## src/rtl/priority_encoder.sv

```systemverilog
// Registered MSB-first priority encoder: binary index, valid flag and one-hot form
// of the highest set request bit, loaded when en is high.
module priority_encoder #(
    parameter int unsigned WIDTH = 16,
    parameter int unsigned YW    = $clog2(WIDTH)
) (
    input  logic             clk,
    input  logic             rst_n,
    input  logic             en,
    input  logic [WIDTH-1:0] d,
    output logic [YW-1:0]    y,
    output logic             valid,
    output logic [WIDTH-1:0] y_onehot
);

    logic [YW-1:0]    idx;
    logic             hit;
    logic [WIDTH-1:0] onehot;

    // Ascending scan: the last set bit seen is the highest index.
    always_comb begin
        idx = '0;
        hit = 1'b0;
        for (int unsigned i = 0; i < WIDTH; i++) begin
            if (d[i]) begin
                idx = YW'(i);
                hit = 1'b1;
            end
        end
    end

    always_comb begin
        onehot = '0;
        if (hit) begin
            onehot = WIDTH'(1) << idx;
        end
    end

    always_ff @(posedge clk or negedge rst_n) begin
        if (!rst_n) begin
            y        <= '0;
            valid    <= 1'b0;
            y_onehot <= '0;
        end else if (en) begin
            y        <= idx;
            valid    <= hit;
            y_onehot <= onehot;
        end
    end

endmodule

```

## config.mk

```make
export PLATFORM = ihp-sg13g2
export DESIGN_NAME = priority_encoder
export DESIGN_NICKNAME = d
export VERILOG_FILES = /design/src/rtl/priority_encoder.sv
export SDC_FILE = /design/constraint.sdc
export NUM_CORES = 1
export LEC_CHECK = 0
export BUFFER_PORTS_ARGS = -buffer_cell sg13g2_buf_4
export CAP_MARGIN = 20
export CORE_UTILIZATION = 45
export DETAILED_ROUTE_END_ITERATION = 10
export PLACE_DENSITY = 0.8
export SYNTH_ARGS = -nofsm -noshare
export SYNTH_HDL_FRONTEND = slang
export SYNTH_SLANG_ARGS = --single-unit
```

## constraint.sdc

```tcl
create_clock -name clk -period 0.85 [get_ports clk]
set_clock_uncertainty 0.05 [all_clocks]
set_input_delay 0.0425 -clock clk [delete_from_list [all_inputs] [get_ports clk]]
set_output_delay 0.0425 -clock clk [all_outputs]
set_load 0.05 [all_outputs]
```

==> metrics, run 1 <==
Worst slew margin=just over 90%; synthesized area=around 1900 um2; Layout area overhead=44.6%; share of post-route cells with drive strength above 1=between 20% and 30%; CTS Sinks=21; Final #Nets=201; Post-DRT Antenna Nets=0; clock insertion delay at the later pin of the skew report=~200 ps; DP Area=~2600 um2; clock power share=between 10% and 20%; Worst Path Arrival=790 ps; Routed WL per cell=between 20 and 25 um; register area share after synthesis=55.2%; Overflow after GRT=0; vias in the first global route=between 1k and 1.5k; Worst Hold Slack=around 31 ps; synthesized flop and latch total=21; Final setup viols=0; Max Cap Violations=0; DR iter-0 viols=53; design area=approximately 2700 um2; largest net degree at the start of global routing=9; crit share post-route=91.1%; switching share of power=18.5%; DRC viols=0; status=complete, no violations; Max Slew Vio Count=0; Gates resized, CTS repair=0; # Taps=0; CTS tree=done; # rows=16; Reg power frac=between 60% and 70%; Metal2 Usage GRT=between 10% and 20%; Slew @ Worst Pin=about 200 ps; drt total wl=around 4000 um; first-pass GRT wire length=6540 um; Worst Setup End Kind=register; chip height=~99 um; Crit Path Max Fanout=8; Core ar.=3860 um2; Worst Setup Start Kind=primary input; Hold WC Path Type=primary input to register; min cycle time layout=774 ps; global placer's final weighted congestion=roughly 0.54; initial antenna violation count=0; detailed-route via count=970; PortBufs=39; Die W=around 99 um; DR pass1 iterations=4; gr busiest metal=Metal2; io pins=40; # diodes=0; GRT Util Overall=6.34%; sw power=359 uW; Comb pwr share=13.3%; crit path kind=primary input to register; achievable frequency=1.29 GHz; max-fanout violation count=0; TritonCTS buffer count=5; Req. time, crit path=870 ps; Metal3 Use GR=9.77%; clk buf depth=2; Final HPWL DP=roughly 3400 um; Synth Instances=110; Hold Fails Final Rpt=0; fillers=between 150 and 200; Initial Util=approximately half; synth unique cells=26; Worst-path clk slew=~70 ps; Pleak=around 94 nW; Vias/cell=~5.3; synth warn=1; Metal4 global-route usage=0%; IR drop worst, VDD=roughly 4000 uV; die area=9880 um2; root buf cell=buf_2; power per cell area=720 nW/um2; P_int=1.58 mW; RSZ-0062 raised after global routing=no; setup TNS=0 ps; CTS H-tree lvls=2; Pwr Total=between 1.5 and 2 mW; Avg Cell Area, Syn=17.0 um2; Syn Nets=around 130
## layer usage
| metal | vias to the layer above | share of wire [%] | routed length, um |
|---|---|---|---|
| Metal5 | - | 0 | 0 |
| Metal4 | 0 | 1.0 | 41 |
| Metal3 | 11 | 44 | 1810 |
| Metal2 | 428 | 55 | 2250 |
| Metal1 | 531 | - | - |
## synth_stat cells, drive strengths merged
library cell / count / share of area (%)
a21o: 1 / 0.68
a21oi: 6 / 3.2
a221oi: 1 / 0.78
and3: 2 / 1.4
buf: 5 / 2.1
dfrbpq: 21 / 55
inv: 7 / 2.0
mux2: 2 / 1.9
nand2: 3 / 1.4
nand2b: 17 / 8.6
nand3: 2 / 0.97
nand3b: 1 / 0.68
nand4: 2 / 1.2
nor2: 9 / 3.9
nor2b: 6 / 2.9
nor3: 1 / 0.49
nor4: 3 / 2.3
o21ai: 19 / 9.2
or2: 2 / 1.1
## final timing paths
path	from	slack, ps	end	cells after the start
worst max-delay path	d[5]	80	y_onehot[0]$_DFFE_PN0P_	7
worst min-delay path	d[12]	30	y_onehot[12]$_DFFE_PN0P_	4
worst max register to register	y[0]$_DFFE_PN0P_	300	y[0]$_DFFE_PN0P_	3
worst min register to register	y_onehot[6]$_DFFE_PN0P_	250	y_onehot[6]$_DFFE_PN0P_	2
max in group asynchronous	rst_n	180	y_onehot[9]$_DFFE_PN0P_	3
min in group asynchronous	rst_n	380	y_onehot[11]$_DFFE_PN0P_	2
## placed cells by master (no fill, tap or decap), types with 5 or more instances in the layout
cell type   n
inv_1      10
buf_2       6
dfrbpq_1   21
buf_1      28
nor2b_1     6
nor2_1      7
nand2b_1   16
a21oi_1     5
o21ai_1    19
buf_4      40
## per-stage QoR
step           worst slack (ps)  std cells  util [%]
6_report                   75.6        183      69.8
5_1_grt                    51.8        183      69.8
4_1_cts                    74.7        183      69.8
3_5_place_dp               -131        174      67.8
3_3_place_gp              -65.5        174      67.8
2_1_floorplan              45.2        110         -
## state kept, by name, summed over array words and instances, names as in the netlist
register	cells
y	4
valid	1
y_onehot	16
## power by group through the flow
stage	clock, mW	combinational (mW)	sequential, mW
after detailed placement	0	0.257	1.36
final	0.345	0.259	1.34
after global routing	0.403	0.278	1.34
after CTS	0.351	0.261	1.34
after floorplan	0	0.0750	1.40
after global placement	0	0.251	1.36
## critical path: stages
cell	delay, ps
buf_4	70
or2_1	90
o21ai_1	70
a221oi_1	150
buf_4	160
nand3b_1	90
o21ai_1	110
## cells by family (layout without fill, tap and decap cells)
| logic type | after synthesis | in the layout | share of synthesized area [%] |
|---|---|---|---|
| compound gates | 27 | 27 | 13.9 |
| buf+inv | 12 | 85 | 4.18 |
| flops | 21 | 21 | 55.2 |
| mux | 2 | 2 | 1.95 |
| simple gates | 48 | 48 | 24.8 |
## cell type report
class / count / area (um2) / area share [%]
inverter: 7 / 38.1 / 1.41
multi-input combinational: 77 / 758 / 28.1
timing repair buffer: 70 / 809 / 30.0
sequential: 21 / 1030 / 38.2
clock buffer: 5 / 45.4 / 1.68
clock inverter: 3 / 16.3 / 0.606
## repair_timing
action	4_1_cts	5_1_grt
endpoints found under the hold margin	1	0
setup buffers	0	0
hold buffers	1	0
Power figures use the tool's default switching activity.
==> inputs of run 2 (changes only) <==
- CORE_AREA: unset -> 18 18 81 84
- CORE_UTILIZATION: 45 -> unset
- DIE_AREA: unset -> 0 0 99 102
- PLACE_DENSITY: 0.8 -> 0.81
- clock period: 0.85 -> 0.95 ns (I/O delays scaled with it)
==> run 2 against run 1 <==
  * The run now ends with hold timing unresolved
  * Critical path type is now primary input to asynchronous set/reset pin
  * Sequential power fell by 10%
  * Cell area fell by 1.6%
  * Clock power fell by 10%
  * Final cell count fell by 7.7%
  * Sequential share of layout area rose by 0.63 points
  * Utilization fell by 3.7 points
  * Critical endpoint is now y_onehot[11]$_DFFE_PN0P_
==> metrics, run 2 (synthesized netlist as in run 1, its figures left out) <==
status=finished with violations; failing checks=hold timing; Hold WC Path Type=primary input to register; crit share post-route=between 80% and 90%; Max Slew Vio Count=0; Worst Setup End Kind=asynchronous set/reset pin; root buf cell=buf_2; fin worst setup slack=~180 ps; power per cell area=around 660 nW/um2; Final #Nets=around 190; CTS Sinks=21; Worst Path Arrival=roughly 740 ps; Crit Path Max Fanout=8; clk buf depth=2; first-pass GRT wire length=6570 um; Worst-path clk slew=70 ps; Pleak=about 110 nW; Overflow after GRT=0; Initial Util=a little under half; Layout area overhead=42.2%; Metal2 wire length=around 2300 um; Die W=around 99 um; max-fanout violation count=0; worst slack at placement=-23.5 ps; FF-to-FF setup slack=between 300 and 400 ps; die area=between 10000 and 15000 um2; drt total wl=between 4000 and 5000 um; most frequent cells in the layout=buf_4, dfrbpq_1, o21ai_1, nand2b_1, inv_1; Core ar.=roughly 4000 um2; Final setup viols=0; io pins=40; crit path kind=primary input to asynchronous set/reset pin; Req. time, crit path=920 ps; achievable frequency=~1.3 GHz; clock insertion delay at the later pin of the skew report=200 ps; DRC viols=0; Hold Fails Final Rpt=1; number of flip-flops in the largest register=16; GRT Util Overall=about 6.0%; PortBufs=39; largest net degree at the start of global routing=9; Worst Setup Start Kind=primary input; share of post-route cells with drive strength above 1=about a third; chip height=between 100 and 150 um; DR pass1 iterations=4; # Taps=0; # rows=17; Max Cap Violations=0; # diodes=0; Post-DRT Antenna Nets=0; TritonCTS buffer count=5; CTS tree=done; top flop regs=y_onehot (16), y (4), valid (1); IR drop worst, VDD=3410 uV; Metal3 wire len=~1700 um; DR iter-0 viols=89; initial antenna violation count=0; Pwr Total=1.74 mW; most common cell after layout, fill and taps aside=buf_4; Worst slew margin=roughly nine tenths; Worst Hold Slack=-33.1 ps; Final HPWL DP=3180 um; Vias/cell=5.86; RSZ-0062 raised after global routing=no; CTS H-tree lvls=2; Routed WL per cell=between 20 and 25 um; Slew @ Worst Pin=~210 ps; min cycle time layout=around 770 ps; vias in the first global route=roughly 1.0k; Top reg by flops=y_onehot; fillers=roughly 200; Metal4 wire length=around 57 um; global placer's final weighted congestion=slightly above 0.5; detailed-route via count=990
run 2: stage by stage:
step	std cells	instance area, um2	TNS, ps	hold slack, ps	utilization (%)
after detailed placement	153	2460	-61.0	186	61.4
after floorplan	110	1870	0	94.5	-
final	169	2650	0	-33.1	66.2
after global placement	153	2460	0	182	61.4
after global routing	169	2650	0	6.07	66.2
after CTS	165	2590	0	4.20	64.5
run 2: path summary, 6_finish.rpt:
check | from | end | cells past startpoint
min in group asynchronous | rst_n | y[3]$_DFFE_PN0P_ | 2
worst max register to register | y[0]$_DFFE_PN0P_ | y[0]$_DFFE_PN0P_ | 3
worst min register to register | y_onehot[13]$_DFFE_PN0P_ | y_onehot[13]$_DFFE_PN0P_ | 2
worst max-delay path | rst_n | y_onehot[11]$_DFFE_PN0P_ | 3
max in group clk | d[13] | y_onehot[2]$_DFFE_PN0P_ | 6
worst min-delay path | en | y_onehot[13]$_DFFE_PN0P_ | 2
run 2: worst max-delay path: stages:
cell and delay (ps):
dlygate4sd3_1 350, buf_4 130, buf_1 210
run 2: repair_timing:
| item | 4_1_cts | 5_1_grt |
|---|---|---|
| setup buffers | 0 | 0 |
| endpoints found under the setup margin | 0 | 1 |
| resized for setup | 0 | 0 |
| hold buffers | 4 | 5 |
| hold endpoints to repair | 2 | 8 |
run 2: power breakdown:
| group | total (mW) | switching, mW | internal (mW) |
|---|---|---|---|
| Clock | 0.309 | 0.194 | 0.115 |
| Combinational | 0.234 | 0.118 | 0.116 |
| Sequential | 1.20 | 0.00898 | 1.19 |
| Total | 1.74 | 0.321 | 1.42 |
run 2: layer usage:
| layer | up-vias | global-route usage (%) | part of all wire, % |
|---|---|---|---|
| Metal1 | 505 | - | - |
| Metal2 | 469 | 15.9 | 57 |
| Metal3 | 16 | 8.88 | 42 |
| Metal4 | 0 | 0 | 1.4 |
| Metal5 | - | 0 | 0 |
run 2: final cells by class:
type / count / area [um2] / share of cell area [%]
flip-flops and latches: 21 / 1030 / 38.8
repair buffers: 56 / 766 / 28.9
clock buffers: 5 / 45.4 / 1.71
inverters: 7 / 38.1 / 1.44
clock inverters: 3 / 16.3 / 0.616
multi-input cells: 77 / 758 / 28.6
==> inputs of run 3 (changes only) <==
- ABC_AREA: unset -> 1
- CORE_AREA: 18 18 81 84 -> unset
- CORE_UTILIZATION: unset -> 50
- DIE_AREA: 0 0 99 102 -> unset
- PLACE_DENSITY: 0.81 -> 0.84
- clock period: 0.95 -> 0.8 ns (I/O delays scaled with it)
==> run 3 against run 2 <==
  * Utilization rose by 14 points
  * Wire length is 8.5% higher
  * The run ends with setup timing unresolved
  * Critical endpoint is now y_onehot[9]$_DFFE_PN0P_
  * Clock power grew 21%
  * Register-to-register slack worse by 90 ps
  * Synthesized cell count is 24% higher
  * Sequential cell count unchanged
  * Largest power group unchanged
==> metrics, run 3 <==
status=finished with violations; failing checks=setup timing; Slew @ Worst Pin=approximately 170 ps; initial antenna violation count=0; Final HPWL DP=about 3500 um; register area share after synthesis=around 53%; Crit Path Max Fanout=3; Vias/cell=roughly 5.2; synth unique cells=18; Hold Fails Final Rpt=0; CTS Sinks=21; DRC viols=0; setup TNS=-246 ps; chip height=97.5 um; Worst slew margin=between 90% and 100%; most frequent cell after synthesis=nand2_1; fin worst setup slack=-47.0 ps; drt total wl=about 4500 um; Req. time, crit path=800 ps; clock insertion delay at the later pin of the skew report=190 ps; achievable frequency=between 1 and 1.5 GHz; RSZ-0062 raised after global routing=yes; Post-synth top cells=nand2_1, inv_1, dfrbpq_1; PortBufs=39; r2r worst-path depth=2; power per cell area=approximately 700 nW/um2; share of post-route cells with drive strength above 1=~36%; Hold WC Path Type=primary input to register; first-pass GRT wire length=roughly 6800 um; synthesized flop and latch total=21; crit share post-route=106%; io pins=40; most common cell after layout, fill and taps aside=buf_4; number of flip-flops in the largest register=16; final non-filler cell total=about 220; # diodes=0; global placer's final weighted congestion=~0.50; max-fanout violation count=0; IR drop worst, VDD=~7600 uV; Worst Hold Slack=37.1 ps; Final setup viols=11; Synth Instances=between 100 and 150; synth warn=1; die area=approximately 9500 um2; # Taps=0; clk buf depth=2; Post-DRT Antenna Nets=0; Max Slew Vio Count=0; Die W=just under 100 um; TritonCTS buffer count=5; CTS tree=done; root buf cell=buf_2; GRT Util Overall=slightly below 7%; Syn Nets=~160; Pleak=between 70 and 80 nW; Worst Path Arrival=between 800 and 900 ps; Initial Util=approximately 52%; Overflow after GRT=0; min cycle time layout=~850 ps; largest net degree at the start of global routing=9; Avg Cell Area, Syn=14.4 um2; Pwr Total=2.11 mW; DR iter-0 viols=89; Hold Path Depth=4; Worst Setup Start Kind=primary input; top post-synthesis cells by area=dfrbpq_1, nand2_1, inv_1; synthesized area=between 1500 and 2000 um2; largest area contributor in the netlist=dfrbpq_1; vias in the first global route=1107; # rows=16; Core ar.=approximately 3700 um2; Final #Nets=around 240; Worst-path clk slew=~80 ps; Top reg by flops=y_onehot; crit path kind=primary input to register; detailed-route via count=between 1k and 1.5k; Layout area overhead=53.0%; share of the synthesized area in the top cell type=a little over half; dpl cells=between 200 and 250; Worst Setup End Kind=register; Max Cap Violations=0; CTS H-tree lvls=2; Routed WL per cell=20.5 um; worst slack at placement=-261 ps; Top FF cell, synth=dfrbpq_1; top flop regs=y_onehot (16), y (4), valid (1); DR pass1 iterations=4; most frequent cells in the layout=buf_4, buf_1, inv_1, nand2_1, dfrbpq_1
run 3: path summary, 6_finish.rpt:
kind,start,end,slack (ps)
min,en,y_onehot[1]$_DFFE_PN0P_,40
max reg2reg,y_onehot[9]$_DFFE_PN0P_,y_onehot[9]$_DFFE_PN0P_,270
min in group asynchronous,rst_n,y_onehot[7]$_DFFE_PN0P_,350
min reg2reg,y_onehot[6]$_DFFE_PN0P_,y_onehot[6]$_DFFE_PN0P_,250
max,d[2],y_onehot[9]$_DFFE_PN0P_,-50
max in group asynchronous,rst_n,y_onehot[13]$_DFFE_PN0P_,130
run 3: layout make-up:
cell class                 count  area [um2]
clock buffer                   5        45.4
sequential                    21        1030
fill                         153         755
timing repair buffer          78         943
clock inverter                 3        16.3
multi-input combinational     85         786
inverter                      27         171
run 3: cell families after synthesis:
kind of cell / synth area share (%)
DFF: 52.6
and+or+nand+nor: 29.9
buffers and inverters: 8.82
AOI/OAI and AO/OA: 8.63
run 3: critical path, cell delays in order:
cell and delay, ps:
buf_16 60, buf_1 70, nor2_2 60, o21ai_1 70, nand3_1 50, nand3_1 110
a21oi_2 110, buf_2 100, nand2_2 70, o21ai_1 120
run 3: power breakdown:
part,internal [mW],switching [mW],total [mW]
logic,0.147,0.166,0.313
clock network,0.136,0.238,0.374
registers,1.41,0.0103,1.42
run 3: routing by layer:
metal / global-route usage [%] / wire length (um)
Metal2: 18.4 / 2490
Metal5: 0 / 0
Metal4: 0 / 217
Metal3: 9.80 / 1780
run 3: what timing repair did:
action	in CTS	in global routing
hold endpoints to repair	7	0
setup buffers	0	4
hold buffers	3	0
setup endpoints to repair	11	12
pin swaps	3	9
gates resized for setup	9	5
run 3: metrics by stage:
stage	util (%)	cell area [um2]
after CTS	78.4	2940
final	79.8	2990
after global placement	74.2	2780
after detailed placement	74.2	2780
after global routing	79.8	2990
after floorplan	-	1970
